**config.mk**
```make
export PLATFORM = ihp-sg13g2
export DESIGN_NAME = nvm_read_arbiter
export DESIGN_NICKNAME = d
export VERILOG_FILES = /design/src/rtl/nvm_read_arbiter.sv
export SDC_FILE = /design/constraint.sdc
export NUM_CORES = 1
export LEC_CHECK = 0
export ABC_AREA = 0
export BUFFER_PORTS_ARGS = -buffer_cell sg13g2_buf_2
export CAP_MARGIN = 10
export CORE_ASPECT_RATIO = 1.5
export CORE_UTILIZATION = 51
export DETAILED_ROUTE_END_ITERATION = 12
export PLACE_DENSITY = 0.76
export SETUP_SLACK_MARGIN = 0.3
export SLEW_MARGIN = 5
export SYNTH_ARGS = -nofsm -noshare
export SYNTH_HDL_FRONTEND = slang
export SYNTH_SLANG_ARGS = --single-unit
```
**constraint.sdc**
```tcl
create_clock -name clk -period 1.57 [get_ports clk]
set_input_delay 0.314 -clock clk [delete_from_list [all_inputs] [get_ports clk]]
set_output_delay 0.314 -clock clk [all_outputs]
set_load 0.02 [all_outputs]
```
**src/rtl/nvm_read_arbiter.sv**
```systemverilog
// rtl/nvm_read_arbiter.sv - round-robin arbiter sharing one serial NVM reader
//
// Grants one of NUM_REQ requesters at a time, pulses read_en with the latched
// word address, deserializes DATA_W bits (MSB first) from the reader and
// returns the word with a one-cycle response pulse. A transaction that runs
// TIMEOUT cycles past ISSUE is answered with rsp_err=1 and zero data.
//
// Ports:
//   clk, rst_n        clock, asynchronous active-low reset
//   req, req_addr     per-requester request level and packed word addresses
//   gnt               one-hot grant, held from ISSUE through RESP
//   rsp_valid/id/data/err  one-cycle response
//   read_en, nvm_addr read start pulse and address to the reader controller
//   load, shift, sdata     strobes and serial data from the reader controller
module nvm_read_arbiter #(
  parameter int NUM_REQ = 4,
  parameter int ADDR_W  = 6,
  parameter int DATA_W  = 16,
  parameter int TIMEOUT = 64
) (
  input  logic                                          clk,
  input  logic                                          rst_n,
  input  logic [NUM_REQ-1:0]                            req,
  input  logic [NUM_REQ*ADDR_W-1:0]                     req_addr,
  output logic [NUM_REQ-1:0]                            gnt,
  output logic                                          rsp_valid,
  output logic [((NUM_REQ > 1) ? $clog2(NUM_REQ) : 1)-1:0] rsp_id,
  output logic [DATA_W-1:0]                             rsp_data,
  output logic                                          rsp_err,
  output logic                                          read_en,
  output logic [ADDR_W-1:0]                             nvm_addr,
  input  logic                                          load,
  input  logic                                          shift,
  input  logic                                          sdata
);

  localparam int IDW = (NUM_REQ > 1) ? $clog2(NUM_REQ) : 1;
  localparam int BCW = $clog2(DATA_W + 1);
  localparam int TCW = $clog2(TIMEOUT + 1);

  typedef enum logic [2:0] {
    S_IDLE,
    S_ISSUE,
    S_WAIT_LOAD,
    S_SHIFT,
    S_RESP
  } state_t;

  state_t              state, state_nxt;
  logic [IDW-1:0]      ptr, ptr_nxt;
  logic [NUM_REQ-1:0]  gnt_nxt;
  logic [IDW-1:0]      id_nxt;
  logic [ADDR_W-1:0]   addr_nxt;
  logic [DATA_W-1:0]   shreg, shreg_nxt;
  logic [DATA_W-1:0]   data_nxt;
  logic                err_nxt;
  logic [BCW-1:0]      bit_cnt, bit_cnt_nxt;
  logic [TCW-1:0]      tmo_cnt, tmo_cnt_nxt;
  logic                read_en_nxt;
  logic                rsp_valid_nxt;

  // Round-robin pick: first set req bit scanning upward from ptr, with wrap.
  logic                found;
  logic [IDW-1:0]      win;
  logic [IDW-1:0]      scan;
  logic [ADDR_W-1:0]   win_addr;

  always_comb begin
    found    = 1'b0;
    win      = '0;
    scan     = ptr;
    win_addr = '0;
    for (int i = 0; i < NUM_REQ; i++) begin
      if (!found && req[scan]) begin
        found = 1'b1;
        win   = scan;
      end
      scan = (int'(scan) == NUM_REQ - 1) ? '0 : scan + IDW'(1);
    end
    for (int i = 0; i < NUM_REQ; i++) begin
      if (win == IDW'(i)) begin
        win_addr = req_addr[i*ADDR_W +: ADDR_W];
      end
    end
  end

  always_comb begin
    state_nxt     = state;
    ptr_nxt       = ptr;
    gnt_nxt       = gnt;
    id_nxt        = rsp_id;
    addr_nxt      = nvm_addr;
    shreg_nxt     = shreg;
    data_nxt      = rsp_data;
    err_nxt       = rsp_err;
    bit_cnt_nxt   = bit_cnt;
    tmo_cnt_nxt   = tmo_cnt;
    read_en_nxt   = 1'b0;
    rsp_valid_nxt = 1'b0;

    case (state)
      S_IDLE: begin
        if (found) begin
          state_nxt   = S_ISSUE;
          id_nxt      = win;
          addr_nxt    = win_addr;
          read_en_nxt = 1'b1;
          for (int i = 0; i < NUM_REQ; i++) begin
            gnt_nxt[i] = (win == IDW'(i));
          end
        end
      end

      S_ISSUE: begin
        state_nxt   = S_WAIT_LOAD;
        bit_cnt_nxt = '0;
        tmo_cnt_nxt = '0;
        shreg_nxt   = '0;
      end

      S_WAIT_LOAD: begin
        tmo_cnt_nxt = tmo_cnt + TCW'(1);
        if (tmo_cnt_nxt == TCW'(TIMEOUT)) begin
          state_nxt     = S_RESP;
          rsp_valid_nxt = 1'b1;
          err_nxt       = 1'b1;
          data_nxt      = '0;
        end else if (load) begin
          state_nxt = S_SHIFT;
        end
      end

      S_SHIFT: begin
        tmo_cnt_nxt = tmo_cnt + TCW'(1);
        if (shift) begin
          shreg_nxt   = {shreg[DATA_W-2:0], sdata};
          bit_cnt_nxt = bit_cnt + BCW'(1);
        end
        // The last data bit takes precedence over a timeout on the same edge.
        if (shift && bit_cnt == BCW'(DATA_W - 1)) begin
          state_nxt     = S_RESP;
          rsp_valid_nxt = 1'b1;
          err_nxt       = 1'b0;
          data_nxt      = shreg_nxt;
        end else if (tmo_cnt_nxt == TCW'(TIMEOUT)) begin
          state_nxt     = S_RESP;
          rsp_valid_nxt = 1'b1;
          err_nxt       = 1'b1;
          data_nxt      = '0;
        end
      end

      S_RESP: begin
        state_nxt = S_IDLE;
        gnt_nxt   = '0;
        data_nxt  = '0;
        err_nxt   = 1'b0;
        ptr_nxt   = (int'(rsp_id) == NUM_REQ - 1) ? '0 : rsp_id + IDW'(1);
      end

      default: begin
        state_nxt = S_IDLE;
      end
    endcase
  end

  always_ff @(posedge clk or negedge rst_n) begin
    if (!rst_n) begin
      state     <= S_IDLE;
      ptr       <= '0;
      gnt       <= '0;
      rsp_id    <= '0;
      nvm_addr  <= '0;
      shreg     <= '0;
      rsp_data  <= '0;
      rsp_err   <= 1'b0;
      bit_cnt   <= '0;
      tmo_cnt   <= '0;
      read_en   <= 1'b0;
      rsp_valid <= 1'b0;
    end else begin
      state     <= state_nxt;
      ptr       <= ptr_nxt;
      gnt       <= gnt_nxt;
      rsp_id    <= id_nxt;
      nvm_addr  <= addr_nxt;
      shreg     <= shreg_nxt;
      rsp_data  <= data_nxt;
      rsp_err   <= err_nxt;
      bit_cnt   <= bit_cnt_nxt;
      tmo_cnt   <= tmo_cnt_nxt;
      read_en   <= read_en_nxt;
      rsp_valid <= rsp_valid_nxt;
    end
  end

endmodule

```
Yosys cells after proc, flatten, opt, wreduce, memory -nomap -nowiden --
Index checks and enable logic that the tools add are counted.
Cells by class: add/sub/neg operators 6, $lt $le $gt $ge 4, reductions and logical operators 18, equality and inequality tests 17, mux-type cells 48
Operators with widths (count):
- 2-to-1 mux 16 bit | 3
- one-hot mux 16 bit (3 select lines) | 1
- one-hot mux 16 bit (2 select lines) | 1
- 2-to-1 mux 6 bit | 4
- 2-to-1 mux 2 bit | 8
- 2-to-1 mux 3 bit | 5
- 2-to-1 mux 1 bit | 14
- one-hot mux 7 bit (2 select lines) | 1
- less-than comparator 2 x 3 -> 1 bit (second input constant) | 4
- one-hot mux 3 bit (4 select lines) | 1
- == test 2 x 1 -> 1 bit (second input constant) | 5
- one-hot mux 5 bit (2 select lines) | 1
- adder 2 x 1 -> 2 bit (second input constant) | 4
- binary-select mux 1 bit (select 2 bit) | 4
- one-hot mux 4 bit (2 select lines) | 1
- adder 7 x 1 -> 7 bit (second input constant) | 1
- == test 7 bit (second input constant) | 1
- == test 3 x 2 -> 1 bit (second input constant) | 2
- inequality test 3 bit (second input constant) | 2
- AND reduction 2 bit | 3
- nonzero test 2 bit | 3
- adder 5 x 1 -> 5 bit (second input constant) | 1
- == test 5 x 4 -> 1 bit (second input constant) | 1
- 2-to-1 mux 5 bit | 1
- 14 further kinds | 21
Word-level totals: bits in registers 64, word-level logic and storage cells 105

Longest topological paths before layout --
Gate-level depths: netlist (run 1).
depth in word-level cells 17, gate-level depth with buffers 8, mapped depth without buffers 6

Least setup slack after synthesis (run 1) --
Ideal clock, no wire load.
path kind input to register, from input port shift, to register rsp_data[10], stages 7, data required time 1448 ps, path slack 340 ps, arrival time 1109 ps, library setup time 122 ps, path through nand3_1 -> nor3_2 -> a21oi_2 -> o21ai_1 -> buf_4 -> buf_16 -> o21ai_1
Between the ends: cells in the longest elaborated chain, start to end 3
Ends and longest elaborated chain:
- start: declaration | line 33 | input logic shift,
- 2-to-1 mux 16 bit / logical AND 1 bit (equally long branches) | line 135, 140
- 2-to-1 mux 16 bit * | line 140 | if (shift && bit_cnt == BCW'(DATA_W - 1)) begin
- one-hot mux 16 bit (3 select lines) * | line 101 | case (state)
- end signal: assignment | line 188 | rsp_data <= data_nxt;
- end: declaration | line 28 | output logic [DATA_W-1:0] rsp_data,
Every way passes the cells marked *; elsewhere a longest branch is shown, timed or not. A chain may end at the register's enable or synchronous reset.

Final worst setup path (run 1) --
from register tmo_cnt[3], to register rsp_data[3]
Between the ends: cells in the longest elaborated chain, start to end 5
Ends and longest elaborated chain:
- start: declaration | line 58 | logic [TCW-1:0] tmo_cnt, tmo_cnt_nxt;
- start signal: assignment | line 191 | tmo_cnt <= tmo_cnt_nxt;
- adder 7 x 1 -> 7 bit * | line 122, 134
- == test 7 bit * | line 123, 145
- 2-to-1 mux 16 bit *
- 2-to-1 mux 16 bit
- one-hot mux 16 bit (3 select lines) *
Marked as above.

==> impl_metrics.env, run 1 <==
export IMPL_synthDominantCellAreaShare_pct=54.67
export IMPL_synth_area_top_cells="dfrbpq_1 (55%), o21ai_1 (6.6%), mux2_1 (5.4%)"
export IMPL_route_metal3_wl_mm=3.925
export IMPL_setup_violations_final=0
export IMPL_syn_avg_cell_area_um2=17.38
export IMPL_drv_slew=0
export IMPL_drc_errors=0
export IMPL_r2r_slack_ns=0.36
export IMPL_grt_antenna_before_repair=0
export IMPL_routedWlPerCell_um=23.68
export IMPL_num_nets_final=479
export IMPL_synth_xor_area_share_pct=0.5062
export IMPL_skew_ns=0.004100
export IMPL_nWellTaps=0
export IMPL_crit_type="reg -> reg"
export IMPL_fin_tns_setup_ns=0
export IMPL_status="finished, violations left"
export IMPL_seq_area_frac_synth_pct=54.67
export IMPL_hold_class="in -> reg"
export IMPL_grt_pass1_wl_mm=16.73
export IMPL_ys_ff_latch=64
export IMPL_hp_start="req_addr[0]"
export IMPL_syn_nets=363
export IMPL_reg2reg_to="rsp_data[3]$_DFFE_PN0P_"
export IMPL_vdd_ir_drop_worst_mv=4.727
export IMPL_die_height_um=164.9
export IMPL_yosys_area_share_simple_pct=14.27
export IMPL_cts_tree="done"
export IMPL_htreeDepth=4
export IMPL_tightest_slew_ns=0.2246
export IMPL_rsz0062_at_grt="yes"
export IMPL_powerDensity_nw_per_um2=812.3
export IMPL_maxCapViolCount=0
export IMPL_fin_crit_sh_pct=77.37
export IMPL_coreArea_um2=10720
export IMPL_first_global_vias=2635
export IMPL_drt_iter0_drc=174
export IMPL_dpl_hpwl_mm=7.963
export IMPL_cp_startpoint="tmo_cnt[3]$_DFFE_PN0P_"
export IMPL_synthesis_area_um2=5735
export IMPL_vias_per_cell=5.984
export IMPL_worstSkewPairLatency_ns=0.33
export IMPL_cts_sinks=64
export IMPL_placed_cells=414
export IMPL_critPathLaunchType="register"
export IMPL_cts_clk_slew_worst_paths_ns=0.03
export IMPL_highest_layer="Metal4"
export IMPL_p_leak_uw=0.2793
export IMPL_clock_path_buffers=2
export IMPL_holdPathStages=3
export IMPL_antenna_left=0
export IMPL_vias=2657
export IMPL_rr_worst_depth=6
export IMPL_diodes=0
export IMPL_rows=33
export IMPL_wl_metal4_um=420
export IMPL_slowest_delay_ns=0.21
export IMPL_wl_metal2_mm=6.169
export IMPL_syn_inst=330
export IMPL_critical_path_top_delay_family="simple AND/OR/NAND/NOR gates"
export IMPL_stdcell_count=444
export IMPL_io_pins=64
export IMPL_cts_root_buf="buf_4"
export IMPL_hold_violations=0
export IMPL_die_area_um2=20050
export IMPL_end_kind="register"
export IMPL_worstPathMaxFanout=7
export IMPL_drive_above_1_share_pct=22.97
export IMPL_violations="fanout limit"
export IMPL_routed_wl_mm=10.52
export IMPL_timing_slew_headroom_pct=91.04
export IMPL_fin_crit_ns=1.215
export IMPL_area_growth_pct=20.09
export IMPL_overflow=0
export IMPL_die_w_um=121.6
export IMPL_cts_hold_buf=0
export IMPL_yosysWarnings=1
export IMPL_worst_path_buf_inv=1
export IMPL_synth_cell_types=33
export IMPL_place_area_um2=6363
export IMPL_synth_compound_area_share_pct=16.60
export IMPL_cpMostUsedCell="o21ai_1"
export IMPL_synth_comb_area_leader="compound AO/OA/AOI/OAI gates"
export IMPL_start_util_pct=53.51
export IMPL_cp_slowest_cell="nor4_2"
export IMPL_cts_buffers=17
export IMPL_reg2reg_from="tmo_cnt[3]$_DFFE_PN0P_"
export IMPL_path_cells="nand4_1, nor4_2, a21oi_2, o21ai_1, buf_2, o21ai_1"
export IMPL_max_freq_mhz=823.2
export IMPL_cp_arrival_ns=1.42
export IMPL_grt_usage_pct=7.450
export IMPL_stdcell_area_um2=6887
export IMPL_grt_start_max_net_pins=17
export IMPL_drv_fanout=1
export IMPL_crit_required_ns=1.77
export IMPL_io_buffers=63
export IMPL_synth_area_leader_cell="dfrbpq_1"
export IMPL_hold_end="nvm_addr[0]$_DFFE_PN0P_"
export IMPL_synth_area_mux_share_pct=5.379
export IMPL_gp_congestion=0.4547
export IMPL_first_pass_iters=4
how the worst max path moves through the flow:
stage / end / slack [ns] / cells after the start
2_1_floorplan: rsp_data[10]$_DFFE_PN0P_ / 0.34 / 7
3_3_place_gp: nvm_addr[5]$_DFFE_PN0P_ / 0.05 / 7
3_5_place_dp: nvm_addr[4]$_DFFE_PN0P_ / 0.006 / 7
4_1_cts: nvm_addr[4]$_DFFE_PN0P_ / 0.31 / 6
5_1_grt: rsp_data[3]$_DFFE_PN0P_ / 0.26 / 6
6_report: rsp_data[3]$_DFFE_PN0P_ / 0.36 / 6
cells by family after synthesis:
kind of cell / after synthesis
buffers and inverters: 66
AOI/OAI and AO/OA: 92
and+or+nand+nor: 89
xor gates and xnor gates: 2
DFF: 64
muxes: 17
tightest hold or removal path, delay by kind of cell:
family / cells / cell delay, ns
simple gates: 1 / 0.03
compound gates: 1 / 0.05
buf+inv: 1 / 0.06
per-layer routing:
metal,up-vias,GRT usage (%)
Metal2,1169,20.82
Metal5,-,0
Metal1,1419,-
Metal3,69,10.12
Metal4,0,0
layout make-up:
class	count	area [um^2]
fillers	553	3830
clock buffers	17	391.9
repair buffers	113	967.1
multi-input cells	200	2112
inverters	50	274.0
flip-flops and latches	64	3143
cell usage after synthesis:
library cell,n
nor2_1,13
inv_2,1
inv_1,49
nor3_1,4
nor2b_2,1
nand4_1,2
a21oi_2,2
nand2_1,39
a21oi_1,10
buf_1,7
or3_1,1
buf_16,1
buf_8,3
a21o_1,7
and3_1,3
mux2_1,17
nor3_2,3
xnor2_1,2
buf_2,4
buf_4,1
nor2b_1,2
and2_1,1
a22oi_1,24
nand2b_1,5
or4_1,7
nor4_1,2
nand2b_2,1
nor4_2,1
dfrbpq_1,64
nand3_1,3
nor2_2,1
a221oi_1,7
o21ai_1,42
repair_timing:
action | 4_1_cts | 5_1_grt
setup buffers | 1 | 12
pin swaps | 1 | 7
gates resized for setup | 2 | 7
setup endpoints to repair | 15 | 28
placed cells by master, fill, tap and decap left out:
master / count
nor2_2: 2
dfrbpq_1: 60
buf_4: 2
mux2_1: 17
a221oi_1: 7
nor4_2: 1
or3_1: 1
a21o_1: 7
buf_8: 17
and3_1: 3
buf_2: 68
inv_1: 49
nor2_1: 12
o21ai_1: 42
buf_1: 43
or4_1: 7
nor2b_2: 1
dfrbpq_2: 4
inv_2: 1
nor3_1: 4
a21oi_2: 2
nand4_1: 2
xnor2_1: 2
nand2_1: 39
nor3_2: 3
nor4_1: 2
nand2b_2: 1
nor2b_1: 2
and2_1: 1
a22oi_1: 24
nand3_1: 3
nand2b_1: 5
a21oi_1: 10
report_power, final:
| group | switching [uW] | internal (uW) |
|---|---|---|
| clock network | 419 | 765 |
| logic | 687 | 541 |
| registers | 245 | 2940 |
| total | 1350 | 4240 |
stage by stage:
step | utilization [%] | worst slack (ns) | power, uW | hold WS [ns]
6_report | 64.26 | 0.3552 | 5595 | 0.1610
5_1_grt | 64.26 | 0.2631 | 5880 | 0.1419
4_1_cts | 63.13 | 0.3077 | 5591 | 0.1489
3_5_place_dp | 59.37 | 0.005679 | 4387 | 0.2893
3_3_place_gp | 59.37 | 0.05277 | 4348 | 0.2775
2_1_floorplan | - | 0.3398 | 3970 | 0.2835
state kept, by name, indices dropped and copies added, names as in the netlist:
| signal | flops |
|---|---|
| shreg | 16 |
| rsp_id | 2 |
| rsp_err | 1 |
| state | 3 |
| ptr | 2 |
| rsp_data | 16 |
| bit_cnt | 5 |
| nvm_addr | 6 |
| tmo_cnt | 7 |
| gnt | 4 |
| rsp_valid | 1 |
| read_en | 1 |
Power figures use the tool's default switching activity.
==> inputs of run 2 (changes only) <==
--- a/config.mk
+++ b/config.mk
@@ -5,13 +5,13 @@
 export SDC_FILE = /design/constraint.sdc
 export NUM_CORES = 1
 export LEC_CHECK = 0
-export ABC_AREA = 0
+export ABC_AREA = 1
 export BUFFER_PORTS_ARGS = -buffer_cell sg13g2_buf_2
 export CAP_MARGIN = 10
 export CORE_ASPECT_RATIO = 1.5
 export CORE_UTILIZATION = 51
 export DETAILED_ROUTE_END_ITERATION = 12
-export PLACE_DENSITY = 0.76
+export PLACE_DENSITY = 0.78
 export SETUP_SLACK_MARGIN = 0.3
 export SLEW_MARGIN = 5
 export SYNTH_ARGS = -nofsm -noshare
==> constraint.sdc (replaced) <==
create_clock -name clk -period 1.1 [get_ports clk]
set_input_delay 0.22 -clock clk [delete_from_list [all_inputs] [get_ports clk]]
set_output_delay 0.22 -clock clk [all_outputs]
set_load 0.02 [all_outputs]
==> impl_metrics.env, run 2 <==
export IMPL_route_metal3_wl_mm=5.954
export IMPL_drive_above_1_share_pct=40.15
export IMPL_cp_startpoint="ptr[0]$_DFFE_PN0P_"
export IMPL_grt_antenna_before_repair=0
export IMPL_clock_path_buffers=2
export IMPL_nFillCells=397
export IMPL_num_nets_final=672
export IMPL_die_height_um=169.0
export IMPL_start_util_pct=51.94
export IMPL_tightest_slew_ns=0.2747
export IMPL_crit_type="reg -> reg"
export IMPL_vias=3863
export IMPL_synth_area_top_cells="dfrbpq_1 (51%), nand2_1 (10%), o21ai_1 (9.4%)"
export IMPL_maxCapViolCount=0
export IMPL_overflow=0
export IMPL_fin_crit_ns=1.490
export IMPL_setup_violations_final=34
export IMPL_cts_buffers=17
export IMPL_violations="fanout limit, setup timing"
export IMPL_ys_ff_latch=64
export IMPL_yosys_cell_count_top_type="nand2_1"
export IMPL_htreeDepth=4
export IMPL_area_growth_pct=54.03
export IMPL_stdcell_count=650
export IMPL_final_common_cell="buf_1"
export IMPL_fin_crit_sh_pct=135.5
export IMPL_cp_arrival_ns=1.70
export IMPL_syn_nets=456
export IMPL_io_pins=64
export IMPL_gp_congestion=0.5722
export IMPL_rr_worst_depth=13
export IMPL_seq_area_frac_synth_pct=51.38
export IMPL_syn_avg_cell_area_um2=14.43
export IMPL_layout_common_cells="buf_1 (121), o21ai_1 (63), buf_8 (62), buf_2 (49), nand2_1 (48)"
export IMPL_worstPathMaxFanout=8
export IMPL_placed_cells=552
export IMPL_crit_required_ns=1.31
export IMPL_wl_metal2_mm=9.343
export IMPL_synthDominantCellAreaShare_pct=51.38
export IMPL_routed_wl_mm=16.61
export IMPL_dpl_hpwl_mm=9.425
export IMPL_vias_per_cell=5.943
export IMPL_antenna_left=0
export IMPL_worstSkewPairLatency_ns=0.33
export IMPL_drv_fanout=1
export IMPL_cts_sinks=64
export IMPL_drv_slew=0
export IMPL_cts_hold_buf=0
export IMPL_first_global_vias=3615
export IMPL_skew_ns=0.006016
export IMPL_status="finished, violations left"
export IMPL_nWellTaps=0
export IMPL_cts_root_buf="buf_4"
export IMPL_first_pass_iters=4
export IMPL_routedWlPerCell_um=25.56
export IMPL_hold_violations=0
export IMPL_fin_tns_setup_ns=-5.951
export IMPL_rows=35
export IMPL_vdd_ir_drop_worst_mv=10.31
export IMPL_drt_iter0_drc=336
export IMPL_p_leak_uw=0.2563
export IMPL_reg_largest_list="rsp_data: 16 flops, shreg: 16 flops, tmo_cnt: 7 flops"
export IMPL_cts_tree="done"
export IMPL_synth_cell_types=24
export IMPL_yosys_top_cells_count="nand2_1 (88), dfrbpq_1 (64), o21ai_1 (63)"
export IMPL_r2r_slack_ns=-0.39
export IMPL_max_freq_mhz=671.0
export IMPL_reg2reg_to="nvm_addr[1]$_DFFE_PN0P_"
export IMPL_synth_area_leader_cell="dfrbpq_1"
export IMPL_synthesis_area_um2=6102
export IMPL_wl_metal4_mm=1.315
export IMPL_powerDensity_nw_per_um2=1005
export IMPL_grt_usage_pct=9.547
export IMPL_syn_inst=423
export IMPL_critPathLaunchType="register"
export IMPL_io_buffers=63
export IMPL_die_w_um=124.3
export IMPL_diodes=0
export IMPL_reg2reg_from="ptr[0]$_DFFE_PN0P_"
export IMPL_grt_pass1_wl_mm=22.64
export IMPL_synth_ff_type="dfrbpq_1"
export IMPL_rsz0062_at_grt="yes"
export IMPL_die_area_um2=21000
export IMPL_coreArea_um2=11750
export IMPL_cts_clk_slew_worst_paths_ns=0.03
export IMPL_yosysWarnings=1
export IMPL_highest_layer="Metal4"
export IMPL_timing_slew_headroom_pct=89.04
export IMPL_drc_errors=0
export IMPL_grt_start_max_net_pins=17
export IMPL_end_kind="register"
export IMPL_setup_ws_ns=-0.3902
export IMPL_hold_class="in -> async"
run 2: cell count changes in the layout (fill, tap and decap cells not counted), sizes merged, moves of 20 or more:
cell	previous run	this run
buf	130	242
nand2	39	95
nand3	3	43
nor2	14	42
a22oi	24	0
o21ai	42	63
nor2b	3	23
run 2: worst max path at each step:
| stage | slack (ns) | to | cells past startpoint |
|---|---|---|---|
| 6_report | -0.39 | nvm_addr[1]$_DFFE_PN0P_ | 13 |
| 5_1_grt | -0.48 | nvm_addr[5]$_DFFE_PN0P_ | 12 |
| 2_1_floorplan | -0.08 | nvm_addr[4]$_DFFE_PN0P_ | 12 |
| 4_1_cts | -0.25 | nvm_addr[5]$_DFFE_PN0P_ | 12 |
| 3_5_place_dp | -0.31 | nvm_addr[5]$_DFFE_PN0P_ | 12 |
| 3_3_place_gp | -0.22 | nvm_addr[2]$_DFFE_PN0P_ | 14 |
run 2: power breakdown:
group	switching, uW	internal, uW
sequential	270	3980
combinational	1490	1760
clock	719	1230
run 2: stage by stage:
| step | util, % | worst slack (ns) | cell area [um^2] | power, uW | hold WS [ns] |
|---|---|---|---|---|---|
| global route | 80.00 | -0.4845 | 9399 | 9809 | 0.09346 |
| CTS | 76.77 | -0.2491 | 9019 | 8940 | 0.1137 |
| floorplan | - | -0.08408 | 6280 | 5376 | 0.2646 |
| finish | 80.00 | -0.3902 | 9399 | 9446 | 0.1143 |
| detailed placement | 62.46 | -0.3126 | 7337 | 6032 | 0.2847 |
| global placement | 62.46 | -0.2234 | 7337 | 5948 | 0.2785 |
run 2: cell families after synthesis:
group | Yosys count | share of synthesized area (%)
XOR/XNOR | 3 | 0.7136
buffers and inverters | 64 | 7.374
AO/OA/AOI/OAI | 75 | 11.30
AND/OR/NAND/NOR | 217 | 29.23
flip-flops | 64 | 51.38
run 2: cell type report:
type | instances | area, um^2 | share of cell area (%)
inverters | 49 | 299.4 | 3.185
repair buffers | 212 | 2598 | 27.64
clock buffers | 30 | 486.3 | 5.174
flip-flops and latches | 64 | 3201 | 34.05
multi-input cells | 295 | 2814 | 29.94
run 2: critical path: stages (launching register included):
cell and delay, ns:
dfrbpq_2 0.25, buf_2 0.11, nand2_2 0.05, nand2_2 0.05, nor2b_2 0.05, o21ai_1 0.16, nand3_1 0.22, buf_1 0.12
nor2_2 0.11, buf_1 0.10, nand2_1 0.05, nand3_1 0.04, nor2b_1 0.04, nor2b_1 0.04
run 2: per-layer routing:
metal | global-route usage (%) | up-vias
Metal5 | 0 | -
Metal4 | 0.5633 | 0
Metal1 | - | 1860
Metal2 | 26.97 | 1813
Metal3 | 12.66 | 190
run 2: what timing repair did:
item,4_1_cts,5_1_grt
gates resized for setup,136,28
pin swaps,30,33
setup buffers,36,32
setup endpoints to repair,92,95
==> inputs of run 3 (changes only) <==
--- a/config.mk
+++ b/config.mk
@@ -11,7 +11,7 @@
 export CORE_ASPECT_RATIO = 1.5
 export CORE_UTILIZATION = 51
 export DETAILED_ROUTE_END_ITERATION = 12
-export PLACE_DENSITY = 0.78
+export PLACE_DENSITY = 0.75
 export SETUP_SLACK_MARGIN = 0.3
 export SLEW_MARGIN = 5
 export SYNTH_ARGS = -nofsm -noshare
==> constraint.sdc (replaced) <==
create_clock -name clk -period 1.75 [get_ports clk]
set_input_delay 0.35 -clock clk [delete_from_list [all_inputs] [get_ports clk]]
set_output_delay 0.35 -clock clk [all_outputs]
set_load 0.02 [all_outputs]
==> impl_metrics.env, run 3 (synthesis gave the netlist of run 2 again) <==
export IMPL_rows=35
export IMPL_hold_violations=0
export IMPL_first_global_vias=2928
export IMPL_tightest_slew_ns=0.2279
export IMPL_critPathLaunchType="register"
export IMPL_wl_metal4_um=355
export IMPL_cp_arrival_ns=1.66
export IMPL_die_w_um=124.3
export IMPL_reg2reg_to="nvm_addr[4]$_DFFE_PN0P_"
export IMPL_layout_common_cells="nand2_1 (84), buf_2 (71), o21ai_1 (63), dfrbpq_1 (62), inv_1 (47)"
export IMPL_overflow=0
export IMPL_num_nets_final=569
export IMPL_p_seq_share_pct=55.3
export IMPL_cts_clk_slew_worst_paths_ns=0.03
export IMPL_max_freq_mhz=691.3
export IMPL_rsz0062_at_grt="yes"
export IMPL_end_kind="register"
export IMPL_hold_class="in -> async"
export IMPL_grt_antenna_before_repair=0
export IMPL_drv_slew=0
export IMPL_cp_slowest_cell="dfrbpq_2"
export IMPL_reg2reg_from="ptr[0]$_DFFE_PN0P_"
export IMPL_r2r_slack_ns=0.30
export IMPL_drt_iter0_drc=182
export IMPL_diodes=0
export IMPL_nWellTaps=0
export IMPL_worstPathMaxFanout=5
export IMPL_io_buffers=63
export IMPL_crit_type="reg -> reg"
export IMPL_route_metal3_wl_mm=4.517
export IMPL_swShare_pct=23.96
export IMPL_die_area_um2=21000
export IMPL_grt_start_max_net_pins=17
export IMPL_stdcell_count=534
export IMPL_powerDensity_nw_per_um2=640.3
export IMPL_power_frac_clock_pct=22.7
export IMPL_vias_per_cell=5.582
export IMPL_maxCapViolCount=0
export IMPL_status="finished, violations left"
export IMPL_crit_required_ns=1.96
export IMPL_gp_congestion=0.5697
export IMPL_internal_power_uw=3565
export IMPL_clock_path_buffers=2
export IMPL_routed_wl_mm=11.03
export IMPL_nFillCells=623
export IMPL_timing_slew_headroom_pct=90.91
export IMPL_violations="fanout limit"
export IMPL_cts_buffers=17
export IMPL_path_cells="buf_1, xnor2_1, buf_1, nand2_1, nand2_1, nand2_1, nand3_1, nand2_2, buf_1, nor2_2, buf_1, a21oi_1, nor2b_1, nor2_1"
export IMPL_cts_tree="done"
export IMPL_skew_ns=0.003702
export IMPL_grt_pass1_wl_mm=17.57
export IMPL_p_leak_uw=0.3208
export IMPL_rr_worst_depth=14
export IMPL_fin_crit_sh_pct=82.66
export IMPL_critical_path_top_delay_family="simple AND/OR/NAND/NOR gates"
export IMPL_cpMostUsedCell="buf_1"
export IMPL_htreeDepth=4
export IMPL_detailedPlace_worstSlack_ns=0.1901
export IMPL_setup_ws_ns=0.3034
export IMPL_reg_largest_list="rsp_data: 16 flops, shreg: 16 flops, tmo_cnt: 7 flops"
export IMPL_first_pass_iters=4
export IMPL_fin_tns_setup_ns=0
export IMPL_antenna_left=0
export IMPL_io_pins=64
export IMPL_placed_cells=503
export IMPL_vdd_ir_drop_worst_mv=12.94
export IMPL_worstSkewPairLatency_ns=0.33
export IMPL_setup_violations_final=0
export IMPL_cts_sinks=64
export IMPL_fin_util_pct=62.32
export IMPL_coreArea_um2=11750
export IMPL_cts_root_buf="buf_4"
export IMPL_grt_usage_pct=7.388
export IMPL_drive_above_1_share_pct=22.85
export IMPL_wl_metal2_mm=6.157
export IMPL_area_growth_pct=19.98
export IMPL_vias=2981
export IMPL_start_util_pct=51.94
export IMPL_fin_crit_ns=1.447
export IMPL_final_common_cell="nand2_1"
export IMPL_dpl_hpwl_mm=8.677
export IMPL_worst_path_buf_inv=4
export IMPL_drc_errors=0
export IMPL_routedWlPerCell_um=20.66
export IMPL_die_height_um=169.0
export IMPL_power_switching_uw=1123
export IMPL_slowest_delay_ns=0.21
export IMPL_pwr_share_comb_pct=21.9
export IMPL_drv_fanout=1
run 3: metrics by stage:
stage               hold slack [ns]  instance area [um^2]  power [uW]
floorplan                    0.2646                  6102        3281
global placement             0.2750                  6731        3585
detailed placement           0.2817                  6731        3621
CTS                          0.2448                  7129        4697
global route                 0.2286                  7321        4933
finish                       0.2447                  7321        4688
run 3: layout make-up:
cell class	instances	area (um^2)	share of cell area (%)
Timing Repair Buffer	109	959.8	13.11
Inverter	49	270.3	3.693
Multi-Input combinational cell	295	2560	34.97
Clock buffer	17	391.9	5.353
Sequential cell	64	3139	42.87
run 3: metal layers:
| layer | GRT usage, % | part of all wire (%) | vias to the layer above |
|---|---|---|---|
| Metal5 | 0 | 0 | - |
| Metal4 | 0.1127 | 3.2 | 0 |
| Metal3 | 10.71 | 41 | 63 |
| Metal2 | 19.96 | 56 | 1283 |
| Metal1 | - | - | 1635 |
run 3: worst reg2reg max path, stage delays in order, from the launching register on:
cell	delay, ns
dfrbpq_2	0.21
buf_1	0.09
xnor2_1	0.15
buf_1	0.11
nand2_1	0.05
nand2_1	0.05
nand2_1	0.07
nand3_1	0.06
nand2_2	0.09
buf_1	0.09
nor2_2	0.09
buf_1	0.10
a21oi_1	0.05
nor2b_1	0.08
nor2_1	0.05
run 3: worst max-delay path by stage:
| stage | startpoint | end | slack (ns) | depth (start not counted) |
|---|---|---|---|---|
| floorplan | req[2] | nvm_addr[1]$_DFFE_PN0P_ | 0.48 | 14 |
| global placement | req[3] | nvm_addr[1]$_DFFE_PN0P_ | 0.24 | 14 |
| detailed placement | req[2] | nvm_addr[1]$_DFFE_PN0P_ | 0.19 | 14 |
| CTS | ptr[0]$_DFFE_PN0P_ | nvm_addr[1]$_DFFE_PN0P_ | 0.31 | 15 |
| global route | ptr[0]$_DFFE_PN0P_ | nvm_addr[2]$_DFFE_PN0P_ | 0.24 | 11 |
| finish | ptr[0]$_DFFE_PN0P_ | nvm_addr[4]$_DFFE_PN0P_ | 0.30 | 14 |
run 3: power groups by stage:
stage | sequential [uW] | clock, uW | combinational [uW]
floorplan | 2660 | 0 | 622
finish | 2590 | 1070 | 1030
global route | 2620 | 1150 | 1160
global placement | 2610 | 0 | 980
detailed placement | 2610 | 0 | 1010
CTS | 2600 | 1090 | 1010
run 3: repair_timing:
item,in CTS,in global routing
pin swaps,0,10
setup buffers,0,14
hold buffers,0,0
endpoints found under the setup margin,6,24
resized for setup,3,22
